--- src/rtl/logic_gate_pipe_if.sv ---
// Stream bundle for logic_gate_pipe: upstream beat channel (IN_*) and
// downstream result channel (OUT_*). The slave modport is the block's view;
// the master modport is the producer/consumer view that drives it.
interface logic_gate_pipe_if #(
    parameter int WIDTH  = 8,
    parameter int NUM_IN = 2,
    parameter int CNT_W  = 8
);
    logic [NUM_IN*WIDTH-1:0] IN_data;
    logic [2:0]              IN_op;
    logic                    IN_acc;
    logic                    IN_last;
    logic                    IN_valid;
    logic                    IN_ready;
    logic [WIDTH-1:0]        OUT_x;
    logic [CNT_W-1:0]        OUT_count;
    logic                    OUT_allone;
    logic                    OUT_err;
    logic                    OUT_valid;
    logic                    OUT_ready;

    modport master (
        output IN_data, IN_op, IN_acc, IN_last, IN_valid, OUT_ready,
        input  IN_ready, OUT_x, OUT_count, OUT_allone, OUT_err, OUT_valid
    );

    modport slave (
        input  IN_data, IN_op, IN_acc, IN_last, IN_valid, OUT_ready,
        output IN_ready, OUT_x, OUT_count, OUT_allone, OUT_err, OUT_valid
    );
endinterface

--- src/rtl/logic_gate_pipe.sv ---
// Streaming bitwise reducer: folds NUM_IN operands per beat with a selectable
// AND/OR/XOR base op (optionally inverted), optionally accumulating over a
// multi-beat packet, with one registered output stage.
//
// Handshake: a beat moves when IN_valid && IN_ready; a result moves when
// OUT_valid && OUT_ready. IN_ready = !OUT_valid || OUT_ready, so a result can
// be replaced in the same edge it is taken, and OUT_* hold while stalled.
module logic_gate_pipe #(
    parameter int WIDTH  = 8,
    parameter int NUM_IN = 2,
    parameter int CNT_W  = 8
) (
    input  logic                 CLK,
    input  logic                 RST_n,
    logic_gate_pipe_if.slave     bus,
    output logic                 dbg_state
);
    typedef enum logic {IDLE = 1'b0, ACCUM = 1'b1} state_t;

    localparam logic [1:0] BASE_AND = 2'd0;
    localparam logic [1:0] BASE_OR  = 2'd1;
    localparam logic [1:0] BASE_XOR = 2'd2;
    localparam logic [CNT_W-1:0] CNT_ONE = {{(CNT_W-1){1'b0}}, 1'b1};

    function automatic logic [1:0] base_of(input logic [2:0] op);
        case (op)
            3'd1, 3'd4: base_of = BASE_OR;
            3'd2, 3'd5: base_of = BASE_XOR;
            default:    base_of = BASE_AND;  // 0, 3 and reserved 6/7
        endcase
    endfunction

    function automatic logic inverts(input logic [2:0] op);
        inverts = (op == 3'd3) || (op == 3'd4) || (op == 3'd5);
    endfunction

    function automatic logic reserved(input logic [2:0] op);
        reserved = op[2] & op[1];
    endfunction

    function automatic logic [WIDTH-1:0] combine(input logic [WIDTH-1:0] a,
                                                 input logic [WIDTH-1:0] b,
                                                 input logic [1:0]       base);
        case (base)
            BASE_OR:  combine = a | b;
            BASE_XOR: combine = a ^ b;
            default:  combine = a & b;
        endcase
    endfunction

    state_t           state_q, state_d;
    logic [WIDTH-1:0] acc_q, acc_d;
    logic [CNT_W-1:0] cnt_q, cnt_d;
    logic [2:0]       op_q, op_d;
    logic             err_q, err_d;

    logic [WIDTH-1:0] out_x_q;
    logic [CNT_W-1:0] out_count_q;
    logic             out_allone_q, out_err_q, out_valid_q;

    logic             accept, emit;
    logic [2:0]       eff_op;
    logic [1:0]       base;
    logic [WIDTH-1:0] r, folded, result;
    logic [CNT_W-1:0] cnt_inc, out_count_d;
    logic             out_err_d;

    assign bus.IN_ready   = !out_valid_q || bus.OUT_ready;
    assign accept         = bus.IN_valid && bus.IN_ready;
    assign bus.OUT_x      = out_x_q;
    assign bus.OUT_count  = out_count_q;
    assign bus.OUT_allone = out_allone_q;
    assign bus.OUT_err    = out_err_q;
    assign bus.OUT_valid  = out_valid_q;
    assign dbg_state      = state_q;

    // Datapath: beat reduction under the governing op, fold into accumulator, final inversion.
    always_comb begin
        eff_op = (state_q == ACCUM) ? op_q : bus.IN_op;
        base   = base_of(eff_op);
        r      = bus.IN_data[WIDTH-1:0];
        for (int k = 1; k < NUM_IN; k++) begin
            r = combine(r, bus.IN_data[k*WIDTH +: WIDTH], base);
        end
        folded  = (state_q == ACCUM) ? combine(acc_q, r, base) : r;
        result  = inverts(eff_op) ? ~folded : folded;
        cnt_inc = (cnt_q == {CNT_W{1'b1}}) ? cnt_q : cnt_q + 1'b1;
    end

    // Next-state: packet tracking and decision to emit a result this edge.
    always_comb begin
        state_d     = state_q;
        acc_d       = acc_q;
        cnt_d       = cnt_q;
        op_d        = op_q;
        err_d       = err_q;
        emit        = 1'b0;
        out_count_d = CNT_ONE;
        out_err_d   = reserved(bus.IN_op);
        case (state_q)
            IDLE: begin
                if (accept) begin
                    if (bus.IN_acc && !bus.IN_last) begin
                        state_d = ACCUM;
                        op_d    = bus.IN_op;
                        acc_d   = r;
                        cnt_d   = CNT_ONE;
                        err_d   = reserved(bus.IN_op);
                    end else begin
                        emit = 1'b1;
                    end
                end
            end
            ACCUM: begin
                if (accept) begin
                    if (bus.IN_last) begin
                        emit        = 1'b1;
                        state_d     = IDLE;
                        out_count_d = cnt_inc;
                        out_err_d   = err_q;
                    end else begin
                        acc_d = folded;
                        cnt_d = cnt_inc;
                    end
                end
            end
            default: state_d = IDLE;
        endcase
    end

    // Packet state registers; reset drops any partial packet.
    always_ff @(posedge CLK) begin
        if (!RST_n) begin
            state_q <= IDLE;
            acc_q   <= '0;
            cnt_q   <= '0;
            op_q    <= '0;
            err_q   <= 1'b0;
        end else begin
            state_q <= state_d;
            acc_q   <= acc_d;
            cnt_q   <= cnt_d;
            op_q    <= op_d;
            err_q   <= err_d;
        end
    end

    // Output stage: load on emit, drop valid after transfer, otherwise hold.
    always_ff @(posedge CLK) begin
        if (!RST_n) begin
            out_x_q      <= '0;
            out_count_q  <= '0;
            out_allone_q <= 1'b0;
            out_err_q    <= 1'b0;
            out_valid_q  <= 1'b0;
        end else if (emit) begin
            out_x_q      <= result;
            out_count_q  <= out_count_d;
            out_allone_q <= &result;
            out_err_q    <= out_err_d;
            out_valid_q  <= 1'b1;
        end else if (bus.OUT_ready) begin
            out_valid_q  <= 1'b0;
        end
    end
endmodule
--- src/flat_wrapper.sv ---
// flat-port wrapper written by rule: the top's interface ports become plain ports
module logic_gate_pipe_flat 
#(
    parameter int WIDTH  = 8,
    parameter int NUM_IN = 2,
    parameter int CNT_W  = 8
)
  (CLK, RST_n, dbg_state, bus_IN_data, bus_IN_op, bus_IN_acc, bus_IN_last, bus_IN_valid, bus_OUT_ready, bus_IN_ready, bus_OUT_x, bus_OUT_count, bus_OUT_allone, bus_OUT_err, bus_OUT_valid);
  logic_gate_pipe_if #(.WIDTH(WIDTH), .NUM_IN(NUM_IN), .CNT_W(CNT_W)) bus_i ();
  input  logic CLK;
  input  logic RST_n;
  output logic dbg_state;
  input wire logic [$bits(bus_i.IN_data)-1:0] bus_IN_data;
  input wire logic [$bits(bus_i.IN_op)-1:0] bus_IN_op;
  input wire logic [$bits(bus_i.IN_acc)-1:0] bus_IN_acc;
  input wire logic [$bits(bus_i.IN_last)-1:0] bus_IN_last;
  input wire logic [$bits(bus_i.IN_valid)-1:0] bus_IN_valid;
  input wire logic [$bits(bus_i.OUT_ready)-1:0] bus_OUT_ready;
  output wire logic [$bits(bus_i.IN_ready)-1:0] bus_IN_ready;
  output wire logic [$bits(bus_i.OUT_x)-1:0] bus_OUT_x;
  output wire logic [$bits(bus_i.OUT_count)-1:0] bus_OUT_count;
  output wire logic [$bits(bus_i.OUT_allone)-1:0] bus_OUT_allone;
  output wire logic [$bits(bus_i.OUT_err)-1:0] bus_OUT_err;
  output wire logic [$bits(bus_i.OUT_valid)-1:0] bus_OUT_valid;
  assign bus_i.IN_data = bus_IN_data;
  assign bus_i.IN_op = bus_IN_op;
  assign bus_i.IN_acc = bus_IN_acc;
  assign bus_i.IN_last = bus_IN_last;
  assign bus_i.IN_valid = bus_IN_valid;
  assign bus_i.OUT_ready = bus_OUT_ready;
  assign bus_IN_ready = bus_i.IN_ready;
  assign bus_OUT_x = bus_i.OUT_x;
  assign bus_OUT_count = bus_i.OUT_count;
  assign bus_OUT_allone = bus_i.OUT_allone;
  assign bus_OUT_err = bus_i.OUT_err;
  assign bus_OUT_valid = bus_i.OUT_valid;
  logic_gate_pipe #(.WIDTH(WIDTH), .NUM_IN(NUM_IN), .CNT_W(CNT_W)) u_core (.CLK(CLK), .RST_n(RST_n), .bus(bus_i), .dbg_state(dbg_state));
endmodule
--- config.mk ---
export PLATFORM = asap7
export DESIGN_NAME = logic_gate_pipe_flat
export DESIGN_NICKNAME = d
export VERILOG_FILES = /design/src/rtl/logic_gate_pipe_if.sv /design/src/rtl/logic_gate_pipe.sv /design/src/flat_wrapper.sv
export SDC_FILE = /design/constraint.sdc
export NUM_CORES = 1
export LEC_CHECK = 0
export BUFFER_PORTS_ARGS = -buffer_cell BUFx2_ASAP7_75t_R
export CAP_MARGIN = 10
export CORE_AREA = 1 1 10.4 10.6
export CORNER = TC
export CTS_CLUSTER_DIAMETER = 10
export DETAILED_ROUTE_END_ITERATION = 10
export DIE_AREA = 0 0 11.4 11.6
export PLACE_DENSITY = 0.83
export SETUP_SLACK_MARGIN = 2.0
export SLEW_MARGIN = 20
export SYNTH_ARGS = -nofsm -noshare
export SYNTH_HDL_FRONTEND = slang
export SYNTH_SLANG_ARGS = --single-unit
--- constraint.sdc ---
# times in ps, capacitances in fF
create_clock -name CLK -period 720 [get_ports CLK]
set_input_delay 108 -clock CLK [delete_from_list [all_inputs] [get_ports CLK]]
set_output_delay 108 -clock CLK [all_outputs]
set_load 2 [all_outputs]
Word level (Yosys, flattened, before mapping)
Index checks and enable logic that the tools add are counted.
{ "classes": {"bitwise_logic": 9, "n_reduce_logical": 13, "eq_ne": 12, "addsub": 1, "muxes": 35} }
{ "ops": {"columns": ["operator", "n"], "rows": [
  ["$mux W8", 14],
  ["$pmux W8 S2", 4],
  ["$and A8 B8 Y8", 2],
  ["$or A8 B8 Y8", 2],
  ["$xor A8 B8 Y8", 2],
  ["$mux W1", 13],
  ["$add A8 B1 Y8 const B", 1],
  ["$eq A8 B8 Y1 const B", 1],
  ["$not A8 Y8", 1],
  ["$reduce_and A8 Y1", 1],
  ["$eq A3 B2 Y1 const B", 2],
  ["$eq A3 B3 Y1 const B", 2],
  ["$ne A2 B1 Y1 const B", 2],
  ["$ne A2 B2 Y1 const B", 2],
  ["$pmux W1 S2", 2],
  ["$pmux W2 S2", 1],
  ["$reduce_and A4 Y1", 1],
  ["$reduce_or A2 Y1", 2],
  ["$eq A3 B1 Y1 const B", 1],
  ["$logic_or A1 B1 Y1", 3],
  ["$mux W3", 1],
  ["$reduce_and A3 Y1", 1],
  ["$eq A2 B1 Y1 const B", 1],
  ["$eq A2 B2 Y1 const B", 1],
  ["other kinds (5)", 7]
]} }
{ "totals": {"output_inout_bits": 21, "wordCells": 80, "register_bits": 40} }

Logic depth before layout (Yosys ltp)
Gate-level depths: netlist (run 1).
{ "depth": {"ltp_word": 12, "ltp_mapped": 10, "ltp_nobuf": 9} }

Least setup slack after synthesis (run 1)
Ideal clock, no wire load.
{ "synth_path": {"path_type": "input -> register", "from": "in bus_IN_op[1]", "to": "reg u_core.out_allone_q (netlist: u_core.bus.OUT_allone)", "path_buffers": 1, "path_slack_ps": 333.8, "t_arrival_ps": 366.4, "cell_stages": 10, "setup_time_ps": 19.8, "cell_sequence": "INVx1 -> AND2x2 -> OA211x2 -> AO22x2 -> BUFx6f -> AO221x1 -> AOI221x1 -> AND3x1 -> OA21x2 -> AO31x2"} }
{ "synth_between": {"elab_chain_len": 12} }
{ "synth_rtl": {"columns": ["item", "line", "rtl"], "rows": [
  ["from (decl)", "flat_wrapper.sv:14", "input wire logic [$bits(bus_i.IN_op)-1:0] bus_IN_op;"],
  ["$mux W3 (*)", "logic_gate_pipe.sv:79", "eff_op = (state_q == ACCUM) ? op_q : bus.IN_op;"],
  ["$eq A3 B2 Y1 (tied with other cells)", "logic_gate_pipe.sv:26", "case (op)"],
  ["$reduce_or A2 Y1", "logic_gate_pipe.sv:26", null],
  ["$pmux W2 S2", "logic_gate_pipe.sv:26", null],
  ["$eq A2 B2 Y1 or $eq A2 B1 Y1 (tied branches)", "logic_gate_pipe.sv:44", "case (base)"],
  ["$pmux W8 S2", "logic_gate_pipe.sv:44", null],
  ["$and A8 B8 Y8 (tied with other cells)", "logic_gate_pipe.sv:47", "default: combine = a & b;"],
  ["$pmux W8 S2", "logic_gate_pipe.sv:44", null],
  ["$mux W8", "logic_gate_pipe.sv:85", "folded = (state_q == ACCUM) ? combine(acc_q, r, base) : r;"],
  ["$not A8 Y8", "logic_gate_pipe.sv:86", "result = inverts(eff_op) ? ~folded : folded;"],
  ["$mux W8 (*)", "logic_gate_pipe.sv:86", null],
  ["$reduce_and A8 Y1 (*)", "logic_gate_pipe.sv:159", "out_allone_q <= &result;"],
  ["to (signal assigned)", "logic_gate_pipe.sv:159", null],
  ["to (decl)", "logic_gate_pipe.sv:59", "logic out_allone_q, out_err_q, out_valid_q;"]
]} }
Every way passes the cells marked *; elsewhere a longest branch is shown, timed or not.
A chain may end at the register's enable or synchronous reset.

Worst setup path after layout (run 1)
{ "layout_path": {"from": "reg u_core.state_q (netlist: u_core.dbg_state)", "to": "reg u_core.out_allone_q (netlist: u_core.bus.OUT_allone)"} }
{ "layout_between": {"elab_chain_len": 12} }
{ "layout_rtl": {"columns": ["item", "line", "rtl"], "rows": [
  ["from (decl)", "logic_gate_pipe.sv:51", "state_t state_q, state_d;"],
  ["from (signal assigned)", "logic_gate_pipe.sv:140", "state_q <= state_d;"],
  ["$mux W3", "logic_gate_pipe.sv:79", null],
  ["$eq A3 B2 Y1 (tied with other cells)", "logic_gate_pipe.sv:26", null],
  ["$reduce_or A2 Y1", "logic_gate_pipe.sv:26", null],
  ["$pmux W2 S2", "logic_gate_pipe.sv:26", null],
  ["$eq A2 B2 Y1 or $eq A2 B1 Y1 (tied branches)", "logic_gate_pipe.sv:44", null],
  ["$pmux W8 S2", "logic_gate_pipe.sv:44", null],
  ["$and A8 B8 Y8 (tied with other cells)", "logic_gate_pipe.sv:47", null],
  ["$pmux W8 S2", "logic_gate_pipe.sv:44", null],
  ["$mux W8", "logic_gate_pipe.sv:85", null],
  ["$not A8 Y8", "logic_gate_pipe.sv:86", null],
  ["$mux W8", "logic_gate_pipe.sv:86", null],
  ["$reduce_and A8 Y1", "logic_gate_pipe.sv:159", null]
]} }
Several ways; a longest one is shown, not always the timed one.

==> flow_metrics.py, run 1 <==
metrics = {
    "run_status": {
        "outcome": "finished, final reports clean",
    },
    "hold_path": {
        "hp-class": "flop to flop",
        "hold_path_depth": 2,
    },
    "sta": {
        "timing.final.crit_share": 0.5857,
        "worst_slew_pin_slew_ps": 120.5,
        "fin_crit_ps": 421.7,
        "rsz0062_at_grt": "no",
        "holdWs_ps": 67.52,
        "fmax_mhz": 2372,
        "final.setup.worst_slack_ps": 298.3,
        "final_max_slew_viol_count": 0,
        "max-slew-margin-rel": 0.6236,
        "hold_viol": 0,
        "finalSetupTns_ps": 0,
        "setup-violations-final": 0,
        "finalClockSkew_ps": 6.681,
    },
    "routing": {
        "num_vias": 3195,
        "via_per_inst": 6.976,
        "wl_per_cell_um": 1.710,
        "drc": 0,
        "detail-route-antenna-nets": 0,
        "drtIter0Drc": 126,
        "routed_wl_um": 783,
        "top_layer": "M5",
        "drtPass1Iterations": 4,
        "wl_m2_um": 309,
        "wl_m4_um": 64,
        "route.m3.wl_um": 385,
    },
    "clock_tree": {
        "cts_htree_levels": 2,
        "numCtsBuffers": 5,
        "postCtsResizedCells": 0,
        "tritoncts": "built",
        "cts.clk_slew.worst_paths_ps": 35,
        "cts_setup_buffers": 0,
        "cts_buffer_depth": 2,
        "cts_hold_buf": 0,
        "insertion_delay_ps": 54,
        "root_buffer": "BUFx2",
        "cts.sinks": 40,
    },
    "synthesis": {
        "syn_inst": 356,
        "ys_seq_area_frac": 0.2737,
        "synth_fp_nets": 381,
        "synth_area_sq_um": 42.62,
        "yosysWarningCount": 1,
        "ys_ff_latch": 40,
        "ys_types": 39,
        "synth.avg_cell_area_sq_um": 0.1197,
    },
    "global_routing": {
        "first_global_vias": 2902,
        "track_usage": 0.07195,
        "grt_max_degree": 41,
        "overflow": 0,
        "grt_pass1_wl_um": 1285,
    },
    "job": {
        "cap_violations": 0,
    },
    "setup_path": {
        "r2r_setup_slack_ps": 298,
        "r2r_start": "u_core.dbg_state",
        "reg2reg_depth": 10,
        "cp_max_fo": 32,
        "crit_path_end": "u_core.bus.OUT_allone",
        "crit_start": "u_core.dbg_state",
        "cp-end-kind": "flop",
        "start_kind": "flop",
        "cp_data_arrival_time_ps": 466,
        "critPathRequiredTime_ps": 764,
        "r2r_end": "u_core.bus.OUT_allone",
        "path_class": "flop to flop",
    },
    "die": {
        "start_util": 0.4827,
        "die_w_um": 11.40,
        "io_pins": 46,
        "die_y_um": 11.60,
        "rows": 35,
        "die-area_sq_um": 132.2,
        "coreArea_sq_um": 88.28,
    },
    "power_and_ir_drop": {
        "clockPowerShare": 0.213,
        "peakVddDrop_v": 0.0009557,
        "p_comb_frac": 0.344,
        "totalPowerFinal_mw": 0.1637,
        "internal_power_mw": 0.1114,
        "power.density_mw_per_mm2": 3492,
        "leakagePower_nw": 39.57,
        "p_sw_mw": 0.05227,
        "switching_share": 0.3193,
        "seq_power_share": 0.443,
    },
    "layout": {
        "fin_nets": 413,
        "area_growth_syn_to_layout_pct": 10.02,
        "diodes": 0,
        "drive_above_1_share": 0.4046,
    },
    "placed_design": {
        "dp_hpwl_um": 622.3,
        "port_buffers": 45,
        "place_ws_ps": 295.2,
        "gp_congestion": 0.5314,
    },
}
critical path: stages (launching register included):
cell,delay (ps)
DFFHQNx1,56
BUFx3,55
INVx4,37
AND2x4,31
OA211x2,36
AO22x2,43
AO221x1,36
AOI221x1,36
AND3x1,34
OA21x2,23
AO31x2,20
power by group through the flow:
stage / logic [mW] / registers, mW / clock network [mW]
6_report: 0.0564 / 0.0725 / 0.0349
5_1_grt: 0.0589 / 0.0727 / 0.0364
4_1_cts: 0.0564 / 0.0725 / 0.0347
3_5_place_dp: 0.0563 / 0.0754 / 0
3_3_place_gp: 0.0554 / 0.0753 / 0
2_1_floorplan: 0.0484 / 0.0748 / 0
flip-flops by register name (all words and copies together), names as in the netlist:
signal                 flops
u_core.acc_q               8
u_core.bus.OUT_count       8
u_core.bus.OUT_x           8
u_core.cnt_q               8
u_core.op_q                3
u_core.bus.OUT_allone      1
u_core.bus.OUT_err         1
u_core.bus.OUT_valid       1
u_core.dbg_state           1
u_core.err_q               1
how the worst min path moves through the flow:
stage / start / to / slack, ps
CTS: u_core.err_q / u_core.err_q / 68
finish: u_core.err_q / u_core.err_q / 68
floorplan: u_core.err_q / u_core.err_q / 67
detailed placement: u_core.err_q / u_core.err_q / 69
global placement: u_core.err_q / u_core.err_q / 68
global route: u_core.err_q / u_core.err_q / 71
cell type report:
class	instances	area [sq um]
inverters	40	1.793
well taps	70	2.041
multi-input cells	255	27.38
repair buffers	46	3.368
clock buffers	7	0.6415
fillers	471	41.39
flip-flops and latches	40	11.66
placed cells by master, fill, tap and decap left out, drive strengths merged:
cell type and count:
BUF 53, AOI211 4, OR4 1, AO31 1, XNOR2 7, AO22 3
AND2 31, AOI22 9, NOR3 1, INV 40, NAND3 2, OAI22 6
AO21 28, AO221 4, OR2 10, AO222 1, DFFHQN 40, OA211 31
NAND2 33, AND5 1, AND3 15, OAI21 10, AOI21 4, XOR2 6
OA21 14, AND4 1, AOI221 2, AO32 1, NOR2 20, OR3 9
through the flow:
stage	utilization	instance area, sq um	instances
6_report	0.5311	46.89	458
3_3_place_gp	0.5239	46.25	451
3_5_place_dp	0.5239	46.25	451
4_1_cts	0.5311	46.89	458
2_1_floorplan	-	42.62	356
5_1_grt	0.5311	46.89	458
synth_stat cells:
cell	n	share of area
DFFHQNx1	40	0.27
INVx1	39	0.040
NAND2x1	33	0.068
OA211x2	31	0.085
AND2x2	30	0.062
AO21x1	28	0.057
NOR2x1	19	0.039
BUFx2	16	0.027
AND3x1	14	0.029
OA21x2	14	0.034
OAI21x1	10	0.027
AOI22x1	9	0.031
OR2x2	9	0.018
OR3x1	9	0.018
OAI22x1	6	0.021
XNOR2x2	6	0.023
XOR2x2	6	0.023
AO221x1	4	0.014
AOI211x1	4	0.016
AOI21x1	4	0.011
BUFx6f	3	0.010
AO22x1	2	0.0062
AOI221x1	2	0.0096
BUFx3	2	0.0041
NAND3x1	2	0.0075
AND2x4	1	0.0034
AND3x2	1	0.0024
AND4x1	1	0.0024
AND5x1	1	0.0027
AO222x2	1	0.0041
AO22x2	1	0.0034
AO31x2	1	0.0055
AO32x1	1	0.0027
INVx4	1	0.0021
NOR2x2	1	0.0034
NOR3x1	1	0.0038
OR2x6	1	0.0041
OR4x1	1	0.0024
XNOR2x1	1	0.0041
logic make-up after synthesis:
family                    share of synthesized area
and+or+nand+nor                              0.2662
AOI/OAI and AO/OA                            0.3271
xor gates and xnor gates                    0.04926
buffers and inverters                       0.08382
DFF                                          0.2737
layer usage:
metal | track usage | vias up
M1 | - | 1291
M2 | 0.1605 | 1705
M3 | 0.1508 | 171
M4 | 0.01626 | 28
M5 | 0.02025 | 0
M6 | 0 | 0
M7 | 0 | -
Power figures use the tool's default switching activity.
==> run 2, diff against run 1 <==
--- a/config.mk
+++ b/config.mk
@@ -5,14 +5,15 @@
 export SDC_FILE = /design/constraint.sdc
 export NUM_CORES = 1
 export LEC_CHECK = 0
+export ABC_AREA = 1
 export BUFFER_PORTS_ARGS = -buffer_cell BUFx2_ASAP7_75t_R
 export CAP_MARGIN = 10
-export CORE_AREA = 1 1 10.4 10.6
+export CORE_AREA = 1 1 10.5 10.7
 export CORNER = TC
 export CTS_CLUSTER_DIAMETER = 10
 export DETAILED_ROUTE_END_ITERATION = 10
-export DIE_AREA = 0 0 11.4 11.6
-export PLACE_DENSITY = 0.83
+export DIE_AREA = 0 0 11.5 11.7
+export PLACE_DENSITY = 0.85
 export SETUP_SLACK_MARGIN = 2.0
 export SLEW_MARGIN = 20
 export SYNTH_ARGS = -nofsm -noshare
==> constraint.sdc (replaced) <==
# times in ps, capacitances in fF
create_clock -name CLK -period 370 [get_ports CLK]
set_input_delay 55.5 -clock CLK [delete_from_list [all_inputs] [get_ports CLK]]
set_output_delay 55.5 -clock CLK [all_outputs]
set_load 2 [all_outputs]
==> flow_metrics.py, run 2 <==
metrics = {
    "run_status": {
        "outcome": "complete, but fails checks",
        "violations": "setup timing",
    },
    "synthesis": {
        "yosys-top-cells-count": "INVx1 (54), NOR2x1 (41), DFFHQNx1 (40)",
        "synth_most_common_cell": "INVx1",
        "synth_fa_ha_area_frac": 0,
        "synth_top_cells_by_area": "DFFHQNx1 (27%), AOI21x1 (10%), NOR2x1 (8.3%)",
        "synth_xor_area_frac": 0.02986,
        "yosysWarningCount": 1,
        "synth_fp_nets": 398,
        "syn_inst": 373,
        "yosys.area.top_type": "DFFHQNx1",
        "synth.avg_cell_area_sq_um": 0.1165,
        "ys_seq_area_frac": 0.2684,
        "synth-main-ff-cell": "DFFHQNx1",
        "synth_comb_area_leader": "compound AO/OA/AOI/OAI gates",
        "ys_ff_latch": 40,
        "synth_top_area_share": 0.2684,
        "yosys.area_share.simple": 0.2858,
        "synth-compound-area-share": 0.3200,
        "ys_types": 33,
        "synth_area_sq_um": 43.46,
        "synth_async_sr_flop_share": 0,
    },
    "setup_path": {
        "start_kind": "flop",
        "cp-end-kind": "flop",
        "cp_data_arrival_time_ps": 459,
        "cp.depth": 18,
        "reg2reg_depth": 18,
        "r2r_setup_slack_ps": -34,
        "cp_max_fo": 6,
        "r2r_end": "u_core.bus.OUT_allone",
        "path_class": "flop to flop",
        "cpMaxStageDelayCell": "DFFHQNx1",
        "crit_start": "u_core.dbg_state",
        "worst-path-buf-inv": 4,
        "critical-path-max-stage-delay_ps": 66,
        "critPathRequiredTime_ps": 425,
        "crit_path_end": "u_core.bus.OUT_allone",
        "r2r_start": "u_core.dbg_state",
        "crit_top_cell": "AOI21x1",
        "critPathTopFamily": "compound AO/OA/AOI/OAI gates",
        "crit_path_cell_trace": "BUFx6f > NAND2x2 > OAI21x1 > BUFx3 > OAI21x1 > NAND2x2 > BUFx3 > AOI21x1 > INVx1 > AOI21x1 > OAI21x1 > NOR2x1 > AOI21x1 > XOR2x1 > NAND2x1 > NOR2x1 > NAND2x1 > AOI21x1",
    },
    "die": {
        "die_y_um": 11.70,
        "coreArea_sq_um": 89.30,
        "rows": 35,
        "io_pins": 46,
        "die_w_um": 11.50,
        "die-area_sq_um": 134.6,
        "start_util": 0.4867,
    },
    "routing": {
        "route.m3.wl_um": 456,
        "wl_m2_um": 319,
        "wl_per_cell_um": 1.626,
        "routed_wl_um": 883,
        "detail-route-antenna-nets": 0,
        "drc": 0,
        "wl_m4_um": 74,
        "via_per_inst": 6.350,
        "drtIter0Drc": 60,
        "num_vias": 3448,
        "top_layer": "M5",
        "drtPass1Iterations": 4,
    },
    "clock_tree": {
        "cts_htree_levels": 2,
        "insertion_delay_ps": 57,
        "cts_buffer_depth": 2,
        "tritoncts": "built",
        "cts.sinks": 40,
        "cts.clk_slew.worst_paths_ps": 38,
        "numCtsBuffers": 5,
        "root_buffer": "BUFx2",
    },
    "sta": {
        "fmax_mhz": 2473,
        "finalClockSkew_ps": 6.572,
        "timing.final.crit_share": 1.093,
        "setup-violations-final": 8,
        "hold_viol": 0,
        "final_max_slew_viol_count": 0,
        "fin_crit_ps": 404.4,
        "worst_slew_pin_slew_ps": 120.8,
        "max-slew-margin-rel": 0.6224,
        "rsz0062_at_grt": "yes",
        "finalSetupTns_ps": -103.2,
        "final.setup.worst_slack_ps": -34.36,
    },
    "power_and_ir_drop": {
        "switching_share": 0.3511,
        "leakagePower_nw": 48.36,
        "power.density_mw_per_mm2": 6823,
        "p_sw_mw": 0.1301,
        "peakVddDrop_v": 0.002054,
        "seq_power_share": 0.376,
        "p_comb_frac": 0.428,
        "internal_power_mw": 0.2405,
        "clockPowerShare": 0.195,
    },
    "global_routing": {
        "track_usage": 0.08179,
        "first_global_vias": 3379,
        "grt_pass1_wl_um": 1474,
        "overflow": 0,
        "grt_max_degree": 29,
    },
    "layout": {
        "final_cell_mix": "INVx1 (53), BUFx2 (51), BUFx3 (49), DFFHQNx1 (40)",
        "diodes": 0,
        "fin_nets": 497,
        "finish.utilization": 0.6083,
        "area_growth_syn_to_layout_pct": 24.99,
        "final_common_cell": "INVx1",
        "drive_above_1_share": 0.4271,
    },
    "placed_design": {
        "gp_congestion": 0.5352,
        "port_buffers": 45,
        "dp_hpwl_um": 681.2,
    },
    "job": {
        "cap_violations": 0,
    },
    "hold_path": {
        "hp-class": "input port to flop",
    },
}
==> run 2: kinds of logic (layout without fill, tap and decap cells) <==
logic type,after synthesis,count (layout)
buf+inv,70,169
simple gates,131,132
xor+xnor,8,8
flops,40,40
compound gates,124,124
==> run 2: metrics by stage <==
stage / std cells / total power, mW / hold slack, ps / worst slack (ps) / instance area, sq um
2_1_floorplan: 373 / 0.2507 / 58.83 / -22.15 / 43.46
3_3_place_gp: 519 / 0.2874 / 61.84 / -25.75 / 51.35
3_5_place_dp: 519 / 0.2902 / 62.57 / -30.71 / 51.35
4_1_cts: 535 / 0.3631 / 24.07 / -28.93 / 53.14
5_1_grt: 543 / 0.3810 / 21.19 / -51.17 / 54.33
6_report: 543 / 0.3707 / 24.64 / -34.36 / 54.33
==> run 2: worst register-to-register path, stage delays in order (launching register included) <==
cell,delay (ps)
DFFHQNx1,66
BUFx6f,29
NAND2x2,12
OAI21x1,20
BUFx3,26
OAI21x1,23
NAND2x2,24
BUFx3,26
AOI21x1,15
INVx1,12
AOI21x1,19
OAI21x1,14
NOR2x1,17
AOI21x1,17
XOR2x1,30
NAND2x1,18
NOR2x1,13
NAND2x1,14
AOI21x1,11
==> run 2: metal layers <==
layer  vias up  global-route usage
M6           0                   0
M4          34             0.01705
M5           0             0.02261
M2        1826              0.1762
M3         178              0.1791
M7           -                   0
M1        1410                   -
==> run 2: timing repair <==
action / in CTS / in global routing
pin swaps: 13 / 29
hold buffers: 0 / 0
resized for setup: 8 / 7
setup endpoints to repair: 10 / 11
setup buffers: 7 / 8
cloned: 2 / 0
==> run 2: worst min path at each step <==
stage                                 start                      end  cells past startpoint
floorplan           u_core.bus.OUT_count[0]  u_core.bus.OUT_count[0]                      1
global placement    u_core.bus.OUT_count[0]  u_core.bus.OUT_count[0]                      1
detailed placement       u_core.bus.OUT_err       u_core.bus.OUT_err                      1
CTS                           bus_OUT_ready     u_core.bus.OUT_valid                      3
global route                  bus_OUT_ready     u_core.bus.OUT_valid                      3
finish                        bus_OUT_ready     u_core.bus.OUT_valid                      3
==> run 2: power groups by stage <==
stage | Combinational (mW) | Sequential (mW) | Clock (mW)
finish | 0.159 | 0.140 | 0.0724
detailed placement | 0.145 | 0.145 | 0
global placement | 0.142 | 0.145 | 0
global route | 0.165 | 0.140 | 0.0758
CTS | 0.151 | 0.140 | 0.0723
floorplan | 0.106 | 0.145 | 0
==> run 2: layout make-up <==
cell class                      instances  area (sq um)
Sequential cell                        40         11.66
Fill cell                             449         34.98
Timing Repair Buffer                  106         9.287
Clock inverter                          1       0.07290
Multi-Input combinational cell        264         28.18
Inverter                               55         2.435
Clock buffer                            7        0.6415
Tap cell                               70         2.041
==> run 3, diff against run 2 <==
--- a/config.mk
+++ b/config.mk
@@ -8,14 +8,16 @@
 export ABC_AREA = 1
 export BUFFER_PORTS_ARGS = -buffer_cell BUFx2_ASAP7_75t_R
 export CAP_MARGIN = 10
-export CORE_AREA = 1 1 10.5 10.7
+export CORE_AREA = 1 1 11.6 11.8
 export CORNER = TC
 export CTS_CLUSTER_DIAMETER = 10
 export DETAILED_ROUTE_END_ITERATION = 10
-export DIE_AREA = 0 0 11.5 11.7
-export PLACE_DENSITY = 0.85
+export DIE_AREA = 0 0 12.6 12.8
+export PLACE_DENSITY = 0.74
+export RECOVER_POWER = 100
 export SETUP_SLACK_MARGIN = 2.0
 export SLEW_MARGIN = 20
 export SYNTH_ARGS = -nofsm -noshare
 export SYNTH_HDL_FRONTEND = slang
 export SYNTH_SLANG_ARGS = --single-unit
+export TNS_END_PERCENT = 5
==> flow_metrics.py, run 3 (synthesis gave the netlist of run 2 again) <==
metrics = {
    "run_status": {
        "outcome": "complete, but fails checks",
        "violations": "setup timing",
    },
    "routing": {
        "wl_per_cell_um": 1.589,
        "routed_wl_um": 847,
        "wl_m4_um": 46,
        "drc": 0,
        "drtPass1Iterations": 3,
        "route.m3.wl_um": 426,
        "via_per_inst": 6.111,
        "num_vias": 3257,
        "drtIter0Drc": 29,
        "wl_m2_um": 353,
        "detail-route-antenna-nets": 0,
    },
    "die": {
        "start_util": 0.3920,
        "die-area_sq_um": 161.3,
        "io_pins": 46,
        "rows": 39,
        "coreArea_sq_um": 110.9,
        "die_y_um": 12.80,
        "die_w_um": 12.60,
    },
    "setup_path": {
        "r2r_start": "u_core.dbg_state",
        "r2r_setup_slack_ps": -39,
        "cp_data_arrival_time_ps": 453,
        "cp-end-kind": "flop",
        "start_kind": "flop",
        "r2r_end": "u_core.bus.OUT_allone",
        "reg2reg_depth": 15,
        "cp_max_fo": 6,
        "critPathRequiredTime_ps": 414,
        "path_class": "flop to flop",
    },
    "clock_tree": {
        "cts_htree_levels": 2,
        "cts.clk_slew.worst_paths_ps": 36,
        "cts_hold_buf": 0,
        "tritoncts": "built",
        "cts.sinks": 40,
        "numCtsBuffers": 5,
        "root_buffer": "BUFx2",
        "cts_buffer_depth": 2,
        "insertion_delay_ps": 53,
    },
    "global_routing": {
        "use_m3": 0.1418,
        "busiest_layer": "M2",
        "use_m4": 0.01506,
        "track_usage": 0.06681,
        "overflow": 0,
        "use_m2": 0.1515,
        "first_global_vias": 3242,
        "grt_pass1_wl_um": 1447,
        "grt_max_degree": 29,
    },
    "sta": {
        "finalClockSkew_ps": 6.044,
        "hold_viol": 0,
        "max-slew-margin-rel": 0.7471,
        "final_max_slew_viol_count": 0,
        "timing.final.crit_share": 1.106,
        "final.setup.worst_slack_ps": -39.34,
        "setup-violations-final": 10,
        "finalSetupTns_ps": -232.9,
        "rsz0062_at_grt": "yes",
        "fin_crit_ps": 409.3,
        "fmax_mhz": 2443,
        "worst_slew_pin_slew_ps": 80.92,
    },
    "layout": {
        "fill_cells": 560,
        "final_common_cell": "INVx1",
        "drive_above_1_share": 0.3956,
        "fin_nets": 482,
        "diodes": 0,
        "final_cell_mix": "INVx1 (54), BUFx2 (51), BUFx3 (41), DFFHQNx1 (40), NOR2x1 (39)",
        "area_growth_syn_to_layout_pct": 20.23,
    },
    "placed_design": {
        "gp_congestion": 0.5442,
        "dp_hpwl_um": 685.7,
        "port_buffers": 45,
    },
    "job": {
        "cap_violations": 0,
    },
    "hold_path": {
        "hp-class": "input port to flop",
        "min_to": "u_core.bus.OUT_valid",
        "hold_path_depth": 3,
        "min_from": "bus_OUT_ready",
    },
    "power_and_ir_drop": {
        "power.density_mw_per_mm2": 6515,
        "totalPowerFinal_mw": 0.3405,
        "leakagePower_nw": 45.43,
        "peakVddDrop_v": 0.001934,
    },
}
-- run 3: layout make-up --
cell class                      instances  area, sq um  share of cell area
Tap cell                               78        2.274             0.04353
Timing Repair Buffer                   92        7.669              0.1468
Sequential cell                        40        11.66              0.2232
Multi-Input combinational cell        263        27.86              0.5332
Clock buffer                            5       0.3645            0.006975
Inverter                               55        2.420             0.04632
-- run 3: power by group --
part / total [mW] / switching (mW) / internal, mW
logic: 0.148 / 0.0790 / 0.0692
registers: 0.140 / 0.00409 / 0.136
clock network: 0.0524 / 0.0384 / 0.0140
total: 0.340 / 0.121 / 0.219
-- run 3: layer usage --
layer / vias up / share of wire
M1: 1376 / -
M2: 1732 / 0.42
M3: 121 / 0.50
M4: 28 / 0.054
M5: 0 / 0.025
M6: 0 / 0
M7: - / 0
-- run 3: timing repair --
item                                    4_1_cts  5_1_grt
gates cloned                                  1        0
setup buffers                                 2        4
resized for setup                             6        0
endpoints found under the setup margin        9       11
endpoints found under the hold margin         0        0
pin swaps                                    14        9
-- run 3: how the worst max path moves through the flow --
stage,start,to,slack [ps]
floorplan,u_core.dbg_state,u_core.bus.OUT_allone,-22
global placement,u_core.dbg_state,u_core.bus.OUT_allone,-30
detailed placement,u_core.dbg_state,u_core.bus.OUT_allone,-39
CTS,u_core.dbg_state,u_core.bus.OUT_allone,-34
global route,u_core.dbg_state,u_core.bus.OUT_allone,-53
finish,u_core.dbg_state,u_core.bus.OUT_allone,-39
-- run 3: metrics by stage --
step / cell area (sq um) / instances / hold WS [ps] / setup slack (ps) / util
floorplan: 43.46 / 373 / 58.83 / -22.15 / -
global placement: 50.94 / 521 / 61.43 / -30.30 / 0.4594
detailed placement: 50.94 / 521 / 61.83 / -38.54 / 0.4594
CTS: 51.86 / 529 / 29.52 / -34.04 / 0.4677
global route: 52.25 / 533 / 27.36 / -52.73 / 0.4713
finish: 52.25 / 533 / 30.24 / -39.34 / 0.4713
-- run 3: worst max-delay path, stage by stage, from the launching register on --
cell,delay (ps)
DFFHQNx1,70
BUFx3,34
NAND2x2,13
OAI21x1,23
BUFx3,28
AOI21x1,29
NOR2x2,38
BUFx3,29
AO31x2,20
NAND2x1,11
AOI21x1,14
XOR2x2,40
NAND2x1,12
NOR3x1,13
NAND2x1,11
AOI21x1,12
